## src/rtl/sequence_generator.sv

```systemverilog
// sequence_generator: serial MSB-first pattern transmitter with busy/done handshake.
// Optional seamless repeat mode is enabled by defining SEQGEN_REPEAT_EN.
module sequence_generator #(
    parameter int WIDTH = 8,
    parameter int LEN_W = 4
) (
    input  logic             clock,
    input  logic             reset,
    input  logic             start,
    input  logic [WIDTH-1:0] pattern,
    input  logic [LEN_W-1:0] len,
`ifdef SEQGEN_REPEAT_EN
    // repeat request; named repeat_req because "repeat" is a reserved word
    input  logic             repeat_req,
`endif
    output logic             out,
    output logic             valid,
    output logic             busy,
    output logic             done
);

    typedef enum logic [1:0] {IDLE, SEND, DONE} state_t;

    state_t           state_q, state_d;
    logic [WIDTH-1:0] shift_q, shift_d;
    logic [LEN_W-1:0] cnt_q, cnt_d;
    logic             out_q, out_d;
    logic             valid_q, valid_d;
    logic             busy_q, busy_d;
    logic             done_q, done_d;
    logic [LEN_W-1:0] len_c;
    logic             accept;
`ifdef SEQGEN_REPEAT_EN
    logic [LEN_W-1:0] len_q, len_d;
`endif

    function automatic logic bit_at(input logic [WIDTH-1:0] v, input logic [LEN_W-1:0] i);
        logic [WIDTH-1:0] s;
        s = v >> i;
        return s[0];
    endfunction

    always_comb begin
        len_c   = (len == '0 || len > LEN_W'(WIDTH)) ? LEN_W'(WIDTH) : len;
        // the DONE cycle is the mandatory gap, so a start at its closing edge begins the next transfer
        accept  = start && (state_q != SEND);
        state_d = state_q;
        shift_d = shift_q;
        cnt_d   = cnt_q;
        out_d   = 1'b0;
        valid_d = 1'b0;
        busy_d  = 1'b0;
        done_d  = 1'b0;
`ifdef SEQGEN_REPEAT_EN
        len_d   = len_q;
`endif
        if (accept) begin
            state_d = SEND;
            shift_d = pattern;
            cnt_d   = len_c - 1'b1;
            out_d   = bit_at(pattern, len_c - 1'b1);
            valid_d = 1'b1;
            busy_d  = 1'b1;
`ifdef SEQGEN_REPEAT_EN
            len_d   = len_c;
`endif
        end else if (state_q == SEND) begin
            busy_d = 1'b1;
            if (cnt_q != '0) begin
                cnt_d   = cnt_q - 1'b1;
                out_d   = bit_at(shift_q, cnt_q - 1'b1);
                valid_d = 1'b1;
            end
`ifdef SEQGEN_REPEAT_EN
            else if (repeat_req) begin
                cnt_d   = len_q - 1'b1;
                out_d   = bit_at(shift_q, len_q - 1'b1);
                valid_d = 1'b1;
            end
`endif
            else begin
                state_d = DONE;
                done_d  = 1'b1;
            end
        end else begin
            state_d = IDLE;
        end
    end

    always_ff @(posedge clock or negedge reset) begin
        if (!reset) begin
            state_q <= IDLE;
            shift_q <= '0;
            cnt_q   <= '0;
            out_q   <= 1'b0;
            valid_q <= 1'b0;
            busy_q  <= 1'b0;
            done_q  <= 1'b0;
`ifdef SEQGEN_REPEAT_EN
            len_q   <= '0;
`endif
        end else begin
            state_q <= state_d;
            shift_q <= shift_d;
            cnt_q   <= cnt_d;
            out_q   <= out_d;
            valid_q <= valid_d;
            busy_q  <= busy_d;
            done_q  <= done_d;
`ifdef SEQGEN_REPEAT_EN
            len_q   <= len_d;
`endif
        end
    end

    assign out   = out_q;
    assign valid = valid_q;
    assign busy  = busy_q;
    assign done  = done_q;

endmodule

```

## config.mk

```make
export PLATFORM = ihp-sg13g2
export DESIGN_NAME = sequence_generator
export DESIGN_NICKNAME = d
export VERILOG_FILES = /design/src/rtl/sequence_generator.sv
export SDC_FILE = /design/constraint.sdc
export NUM_CORES = 1
export LEC_CHECK = 0
export BUFFER_PORTS_ARGS = -buffer_cell sg13g2_buf_2
export CAP_MARGIN = 20
export CORE_MARGIN = 25
export CORE_UTILIZATION = 43
export DETAILED_ROUTE_END_ITERATION = 10
export PLACE_DENSITY = 0.68
export SETUP_SLACK_MARGIN = 0.1
export SLEW_MARGIN = 20
export SYNTH_ARGS = -nofsm -noshare
export SYNTH_HDL_FRONTEND = slang
export SYNTH_SLANG_ARGS = --single-unit
```

## constraint.sdc

```tcl
create_clock -name clock -period 0.8 [get_ports clock]
set_input_delay 0.08 -clock clock [delete_from_list [all_inputs] [get_ports clock]]
set_output_delay 0.08 -clock clock [all_outputs]
set_load 0.03 [all_outputs]
```

* Word-level counts from Yosys, hierarchy flattened *
Index checks and enable logic that the tools add are counted.
Widths: inputs -> output; s select.

storage, ports and cells
  bits in latches = 0
  input port bits = 15
  memories = 0
  output and inout port bits = 4
  RAM bits = 0
  ROM bits = 0
  register bits = 18

cells by class
  equality and inequality tests = 3
  shifts and indexed selects = 2
  multiply operators = 0
  reductions and logical operators = 7
  bitwise operators = 0
  add/sub/neg operators = 2
  divide/modulo/power cells = 0
  muxes and demuxes = 18
  $lt $le $gt $ge = 1

operators with widths
  kind                 count
  $mux 4               4
  $shr 8x4->1          2
  $mux 1               11
  $sub 4x1->4 const B  2
  $mux 2               3
  $gt 4x4->1 const B   1
  $logic_not 4->1      1
  $reduce_bool 2->1    2
  $reduce_bool 4->1    1
  $ne 3x3->1 const B   1
  $eq 2x1->1 const B   1
  $ne 2x1->1 const B   1
  $reduce_and 2->1     1
  $logic_and 1x1->1    1
  $logic_or 1x1->1     1

* Longest topological paths before layout *
Gate-level depths: netlist of the first run.

  word-level depth = 6
  gate-level depth with buffers = 6
  gate-level depth less buffers = 5

* Worst setup path before layout of the first run *
No wires, ideal clock.

  path type = flip-flop to flip-flop
  from = register cnt_q[1]
  to = register cnt_q[2]
  buffers on the path = 0
  library setup time = 0.124 ns
  clock period less this slack = 0.861 ns
  path slack = -0.061 ns
  stages on the path, launching flop included = 6
  arrival = 0.737 ns
  cells stage by stage = dfrbpq_1 -> nor3_2 -> a21o_1 -> nor3_2 -> xnor2_1 -> a21oi_1

on the way
  longest elaborated chain between the ends = 4

ends and longest elaborated chain
  what                    RTL line  source
  from (decl)             26        logic [LEN_W-1:0] cnt_q, cnt_d;
  from (signal assigned)  105       cnt_q <= cnt_d;
  $sub 4x1->4             70        cnt_d = cnt_q - 1'b1;
  $mux 4                  69        if (cnt_q != '0) begin
  $mux 4                  67        end else if (state_q == SEND) begin
  $mux 4                  57        if (accept) begin

Parallel ways exist; a longest one is shown, timed or not. The select of a mux whose other input is x is not followed.
A chain may end at the register's enable or synchronous reset.

* Worst setup path in the final report of the first run *
  from = register state_q[1]
  to = register cnt_q[2]

on the way
  longest elaborated chain between the ends = 4

ends and longest elaborated chain
  what                                RTL line  source
  from (decl)                         24        state_t state_q, state_d;
  from (signal assigned)              103       state_q <= state_d;
  $ne 2x1->1                          46        accept = start && (state_q != SEND);
  $logic_and 1x1->1                   46
  $reduce_bool 2->1 (no source line)  --
  $reduce_and 2->1 (no source line)   --

Parallel ways exist; a longest one is shown, timed or not.

==> results.py, run 1 <==
metrics = {
    "yosys": {
        "postSynthRegisterBits": 18,
        "yosysSeqAreaShare_pct": 53.3,
        "post_synth_main_area_contributors": "sg13g2_dfrbpq_1 (53%), sg13g2_mux2_1 (11%), sg13g2_mux4_1 (4.6%)",
        "synthCells": 81,
        "ys.warnings.count": 1,
        "netlist.area_leader.share_pct": 53.3,
        "yosysUniqueCellTypes": 23,
        "netlist_area_sq_mm": 0.00165,
        "syn-mean-instance-area_sq_um": 20.4,
        "synth_area_leader_cell": "sg13g2_dfrbpq_1",
        "syn-num-nets": 96,
    },
    "die": {
        "die_area_sq_mm": 0.0126,
        "design.core.area_sq_mm": 0.00372,
        "row_count": 16,
        "ios": 19,
        "die_w_um": 112,
        "die-height_um": 112,
        "floorplan.initialDensity_pct": 44.5,
        "tap-cell-count": 0,
    },
    "global_routing": {
        "grt_antenna_before_repair": 0,
        "grt_pass1_vias": 752,
        "grtUsageTotal_pct": 3.66,
        "grt_overflow": 0,
        "first_pass_grt_wire_length_um": 4850,
        "maximum_number_of_pins_on_one_net_before_global_route_repair": 9,
    },
    "run_status": {
        "failed_checks": "setup timing",
        "outcome": "finished, violations left",
    },
    "power": {
        "leakagePower_uw": 0.114,
        "power_density_mw_per_mm2": 1670,
        "ir_drop_v": 0.00893,
    },
    "detailed_routing": {
        "drc": 0,
        "routed-via-count": 720,
        "detail_route.first_pass.iterations": 4,
        "totalWireLength_um": 3070,
        "drt-initial-drc-count": 94,
        "route.antenna.remaining_nets": 0,
        "route.detailed.wl_per_inst_um": 24.0,
        "viasPerCell": 5.63,
    },
    "setup_path": {
        "cp_max_fo": 3,
        "cp.required_ns": 0.87,
        "timing.critical_path.from_type": "flip-flop",
        "critical_path_class": "reg2reg",
        "worst_path_largest_cell_delay_ns": 0.18,
        "timing.critical_path.slowest_stage_cell": "sg13g2_dfrbpq_1",
        "end_kind": "flip-flop",
        "ordered_list_of_cells_on_the_worst_path": "nand2b_2, a21o_1, nor3_2, xnor2_1, a21oi_1",
        "cp_data_arrival_time_ns": 0.92,
    },
    "cts": {
        "clock_tree.htree_level_count": 2,
        "clockRootBuffer": "sg13g2_buf_2",
        "path_clk_slew_ns": 0.05,
        "tritoncts.num_buffers": 5,
        "clock_path_buffers": 2,
        "cts_tree": "done",
        "clock_latency_ns": 0.19,
        "tritoncts_num_sinks": 18,
        "hold_buf_count_cts": 0,
    },
    "placement": {
        "dp_hpwl_um": 2440,
        "portBuffers": 18,
        "gp_congestion": 0.510,
        "place_worst_setup_slack_ns": -0.0300,
        "placed_cells": 113,
        "place_area_sq_mm": 0.00193,
    },
    "cells_and_area": {
        "mostFrequentLayoutCell": "sg13g2_buf_2",
        "finalNetCount": 142,
        "postLayoutCoreUtil_pct": 55.8,
        "layoutNonFillerInstCount": 128,
        "antennaDiodeCount": 0,
        "layout-drive-gt1-share_pct": 33.6,
        "area_growth_pct": 25.2,
        "top_library_cells_by_usage_in_the_layout_fill_and_taps_aside": "sg13g2_buf_2 (29), sg13g2_buf_1 (17), sg13g2_dfrbpq_1 (15)",
        "postLayoutCellArea_sq_mm": 0.00207,
    },
    "sta": {
        "report.final.hold_viol_count": 0,
        "fin_worst_skew_ns": 0.00710,
        "relSlewSlack_pct": 93.3,
        "post-route-min-period_ns": 0.848,
        "final.setup.worst_slack_ns": -0.0485,
        "totalNegativeSetupSlack_ns": -0.286,
        "setup_viol_count_final": 11,
        "clock.fmax_mhz": 1180,
        "grt_setup_unrepaired": "true",
        "drv_fanout": 0,
        "worst_margin_slew_ns": 0.168,
        "final_period_util_pct": 106,
        "report.final.slew_viol_count": 0,
    },
    "hold_path": {
        "worstHoldPathType": "in2reg",
    },
    "job": {
        "maxCapViolations": 0,
    },
}
-- path summary, 6_finish.rpt --
check                      depth (start not counted)                   start                      to  slack (ns)
setup / recovery                                   5  state_q[1]$_DFFE_PN0P_    cnt_q[2]$_DFFE_PN0P_       -0.05
hold / removal                                     2                   start          busy$_DFF_PN0_        0.07
setup reg to reg                                   5  state_q[1]$_DFFE_PN0P_    cnt_q[2]$_DFFE_PN0P_       -0.05
hold reg to reg                                    1  shift_q[3]$_DFFE_PN0P_  shift_q[3]$_DFFE_PN0P_        0.32
max in group asynchronous                          2                   reset  state_q[0]$_DFFE_PN0P_        0.47
min in group asynchronous                          1                   reset           out$_DFF_PN0_        0.12
-- flip-flops by register name (all words and copies together), names as in the netlist --
name and flops:
done 1, shift_q 8, state_q 2, busy 1, cnt_q 4, out 1
valid 1
-- cells in the mapped netlist, drive strengths merged --
library cell and instances:
a21o 1, a21oi 4, a221oi 1, and3 1, buf 3, dfrbpq 18, inv 4, mux2 10
mux4 2, nand2 4, nand2b 4, nand3b 2, nor2 4, nor2b 3, nor3 9, nor4 1
o21ai 7, xnor2 3
-- cell families after synthesis --
kind of cell           synth area share, %
XOR/XNOR                              2.63
AND/OR/NAND/NOR                       16.7
AO/OA/AOI/OAI                         7.68
flip-flops                            53.3
multiplexers                          15.6
buffers and inverters                 4.17
-- routing by layer --
metal   part of all wire, %  wire length, um  vias up  track usage, %
Metal1                    -                -      394               -
Metal2                   52             1600      318            8.93
Metal3                   47             1450        8            6.03
Metal4                 0.62               19        0               0
Metal5                    0                0        -               0
-- critical path, delay by kind of cell (launching register included) --
family / cells / cell delay [ns]
DFF: 1 / 0.18
and+or+nand+nor: 2 / 0.23
AOI/OAI and AO/OA: 2 / 0.22
xor gates and xnor gates: 1 / 0.11
-- power breakdown --
part | internal, uW | switching (uW)
clock | 145 | 195
combinational | 715 | 508
sequential | 1760 | 142
total | 2620 | 845
-- what timing repair did --
| item | CTS | global route |
|---|---|---|
| pin swaps | 0 | 6 |
| setup buffers | 2 | 5 |
| gates resized for setup | 2 | 7 |
| endpoints found under the setup margin | 17 | 17 |
| endpoints found under the hold margin | 0 | 0 |
-- metrics by stage --
stage,power [uW],hold WS [ns]
CTS,3390,0.0670
finish,3470,0.0739
detailed placement,3020,0.270
global placement,2990,0.269
floorplan,2670,0.177
global route,3670,0.0638
-- final cells by class --
cell class / instances / area [sq um]
Fill cell: 213 / 1640
Sequential cell: 18 / 887
Multi-Input combinational cell: 56 / 728
Timing Repair Buffer: 42 / 372
Clock buffer: 6 / 52.6
Inverter: 4 / 21.8
Clock inverter: 2 / 10.9
Note: power is estimated with default switching activity, not from simulation.
==> run 2: changes to the inputs <==
--- a/config.mk
+++ b/config.mk
@@ -11,7 +11,7 @@
 export CORE_UTILIZATION = 43
 export DETAILED_ROUTE_END_ITERATION = 10
 export PLACE_DENSITY = 0.68
-export SETUP_SLACK_MARGIN = 0.1
+export REMOVE_ABC_BUFFERS = 1
 export SLEW_MARGIN = 20
 export SYNTH_ARGS = -nofsm -noshare
 export SYNTH_HDL_FRONTEND = slang
==> run 2 against run 1 <==
Net effect:
- the flow still finishes with violations (setup timing)
- largest power group unchanged
- sequential power about the same
- critical endpoint unchanged
- clock skew decreased by 0.0037 ns
- worst setup slack improved by 0.013 ns
- total power decreased by 1.8%
==> results.py, run 2 (synthesized netlist as in run 1, its figures left out) <==
metrics = {
    "cells_and_area": {
        "largest_registers": "shift_q: 8 flops, cnt_q: 4 flops, state_q: 2 flops",
        "layout-drive-gt1-share_pct": 31.7,
        "regMostFlops": "shift_q",
        "finalNetCount": 138,
        "largest_reg_flops": 8,
        "top_library_cells_by_usage_in_the_layout_fill_and_taps_aside": "sg13g2_buf_2 (28), sg13g2_dfrbpq_1 (15), sg13g2_buf_1 (12)",
        "mostFrequentLayoutCell": "sg13g2_buf_2",
        "postLayoutCellArea_sq_mm": 0.00204,
        "antennaDiodeCount": 0,
        "area_growth_pct": 23.1,
    },
    "setup_path": {
        "r2r_slack_ns": -0.04,
        "rr_startpoint": "state_q[1]$_DFFE_PN0P_",
        "end_kind": "flip-flop",
        "cp_data_arrival_time_ns": 0.90,
        "timing.critical_path.from_type": "flip-flop",
        "ordered_list_of_cells_on_the_worst_path": "nand2b_2, a21o_1, nor3_2, xnor2_1, a21oi_1",
        "cp_top_family": "simple AND/OR/NAND/NOR gates",
        "timing.critical_path.slowest_stage_cell": "sg13g2_dfrbpq_1",
        "cp_max_fo": 4,
        "cp.required_ns": 0.87,
        "worst_path_largest_cell_delay_ns": 0.18,
        "timing.critical_path.buf_inv": 0,
        "r2r_end": "cnt_q[2]$_DFFE_PN0P_",
        "critical_path_class": "reg2reg",
        "reg2reg_depth": 5,
    },
    "detailed_routing": {
        "viasPerCell": 5.46,
        "totalWireLength_um": 2900,
        "route.antenna.remaining_nets": 0,
        "drt-initial-drc-count": 38,
        "routed-via-count": 672,
        "route.detailed.wl_per_inst_um": 23.6,
        "drc": 0,
        "detail_route.first_pass.iterations": 4,
    },
    "die": {
        "floorplan.initialDensity_pct": 44.5,
        "die_area_sq_mm": 0.0126,
        "design.core.area_sq_mm": 0.00372,
        "tap-cell-count": 0,
        "die_w_um": 112,
        "die-height_um": 112,
        "ios": 19,
        "row_count": 16,
    },
    "cts": {
        "path_clk_slew_ns": 0.05,
        "tritoncts.num_buffers": 5,
        "hold_buf_count_cts": 0,
        "clock_tree.htree_level_count": 2,
        "tritoncts_num_sinks": 18,
        "clock_latency_ns": 0.18,
        "cts_tree": "done",
        "clock_path_buffers": 2,
        "clockRootBuffer": "sg13g2_buf_2",
    },
    "placement": {
        "place_area_sq_mm": 0.00192,
        "dp_hpwl_um": 2430,
        "gp_congestion": 0.502,
        "portBuffers": 18,
    },
    "power": {
        "ir_drop_v": 0.0137,
        "leakagePower_uw": 0.115,
        "power_density_mw_per_mm2": 1670,
    },
    "run_status": {
        "failed_checks": "setup timing",
        "outcome": "finished, violations left",
    },
    "hold_path": {
        "timing.hold.worst_path_depth": 2,
        "whs_endpoint": "busy$_DFF_PN0_",
        "min-delay-start": "start",
        "worstHoldPathType": "in2reg",
    },
    "sta": {
        "post-route-min-period_ns": 0.836,
        "fin_worst_skew_ns": 0.00336,
        "drv_fanout": 0,
        "final_period_util_pct": 104,
        "setup_viol_count_final": 2,
        "report.final.slew_viol_count": 0,
        "clock.fmax_mhz": 1200,
        "worst_margin_slew_ns": 0.196,
        "relSlewSlack_pct": 92.2,
        "grt_setup_unrepaired": "true",
        "minimum_hold_slack_ns": 0.0792,
        "report.final.hold_viol_count": 0,
        "final.setup.worst_slack_ns": -0.0358,
    },
    "global_routing": {
        "grt_antenna_before_repair": 0,
        "grtUsageTotal_pct": 3.54,
        "grt_overflow": 0,
        "maximum_number_of_pins_on_one_net_before_global_route_repair": 9,
        "first_pass_grt_wire_length_um": 4730,
        "gr-usage-metal3_pct": 5.97,
        "globalRoute.busiestLayer": "Metal2",
        "grt_pass1_vias": 766,
        "grt.metal4_usage_pct": 0,
        "grtUsagemetal2_pct": 8.47,
    },
    "job": {
        "maxCapViolations": 0,
    },
}
## run 2: cell count changes in the layout (fill, tap and decap cells not counted), sizes merged
cell / change
buf: -5
## run 2: routing by layer
| metal | routed length [um] | share of wire [%] |
|---|---|---|
| Metal5 | 0 | 0 |
| Metal3 | 1350 | 47 |
| Metal2 | 1530 | 53 |
| Metal4 | 11 | 0.38 |
## run 2: layout make-up
cell class / instances / area (sq um)
Multi-Input combinational cell: 56 / 704
Timing Repair Buffer: 38 / 367
Sequential cell: 18 / 887
Inverter: 4 / 23.6
Clock buffer: 5 / 45.4
Clock inverter: 2 / 10.9
Fill cell: 218 / 1680
## run 2: worst max-delay path by stage
| stage | from | to | slack, ns | cells after the start |
|---|---|---|---|---|
| floorplan | cnt_q[1]$_DFFE_PN0P_ | cnt_q[2]$_DFFE_PN0P_ | -0.07 | 5 |
| finish | state_q[1]$_DFFE_PN0P_ | cnt_q[2]$_DFFE_PN0P_ | -0.04 | 5 |
| detailed placement | cnt_q[1]$_DFFE_PN0P_ | cnt_q[2]$_DFFE_PN0P_ | -0.08 | 5 |
| global placement | cnt_q[1]$_DFFE_PN0P_ | cnt_q[2]$_DFFE_PN0P_ | -0.05 | 5 |
| global route | state_q[1]$_DFFE_PN0P_ | cnt_q[2]$_DFFE_PN0P_ | -0.12 | 5 |
| CTS | state_q[1]$_DFFE_PN0P_ | cnt_q[2]$_DFFE_PN0P_ | -0.05 | 5 |
## run 2: metrics by stage
stage	total power (uW)	util [%]	setup WS [ns]	TNS, ns	cells
after floorplan	2610	-	-0.0672	-0.0899	78
after global placement	3000	51.8	-0.0527	-0.0868	112
after detailed placement	3020	51.8	-0.0802	-0.190	112
after CTS	3390	54.2	-0.0468	-0.0805	123
after global routing	3620	54.8	-0.119	-0.453	123
final	3400	54.8	-0.0358	-0.0554	123
## run 2: timing repair
item / CTS / global route
resized for setup: 4 / 5
setup buffers: 4 / 1
endpoints found under the setup margin: 4 / 6
endpoints found under the hold margin: 0 / 0
pin swaps: 3 / 4
## run 2: where the power goes
part	switching [uW]	internal (uW)
logic	499	703
registers	135	1760
clock network	175	131
total	808	2600
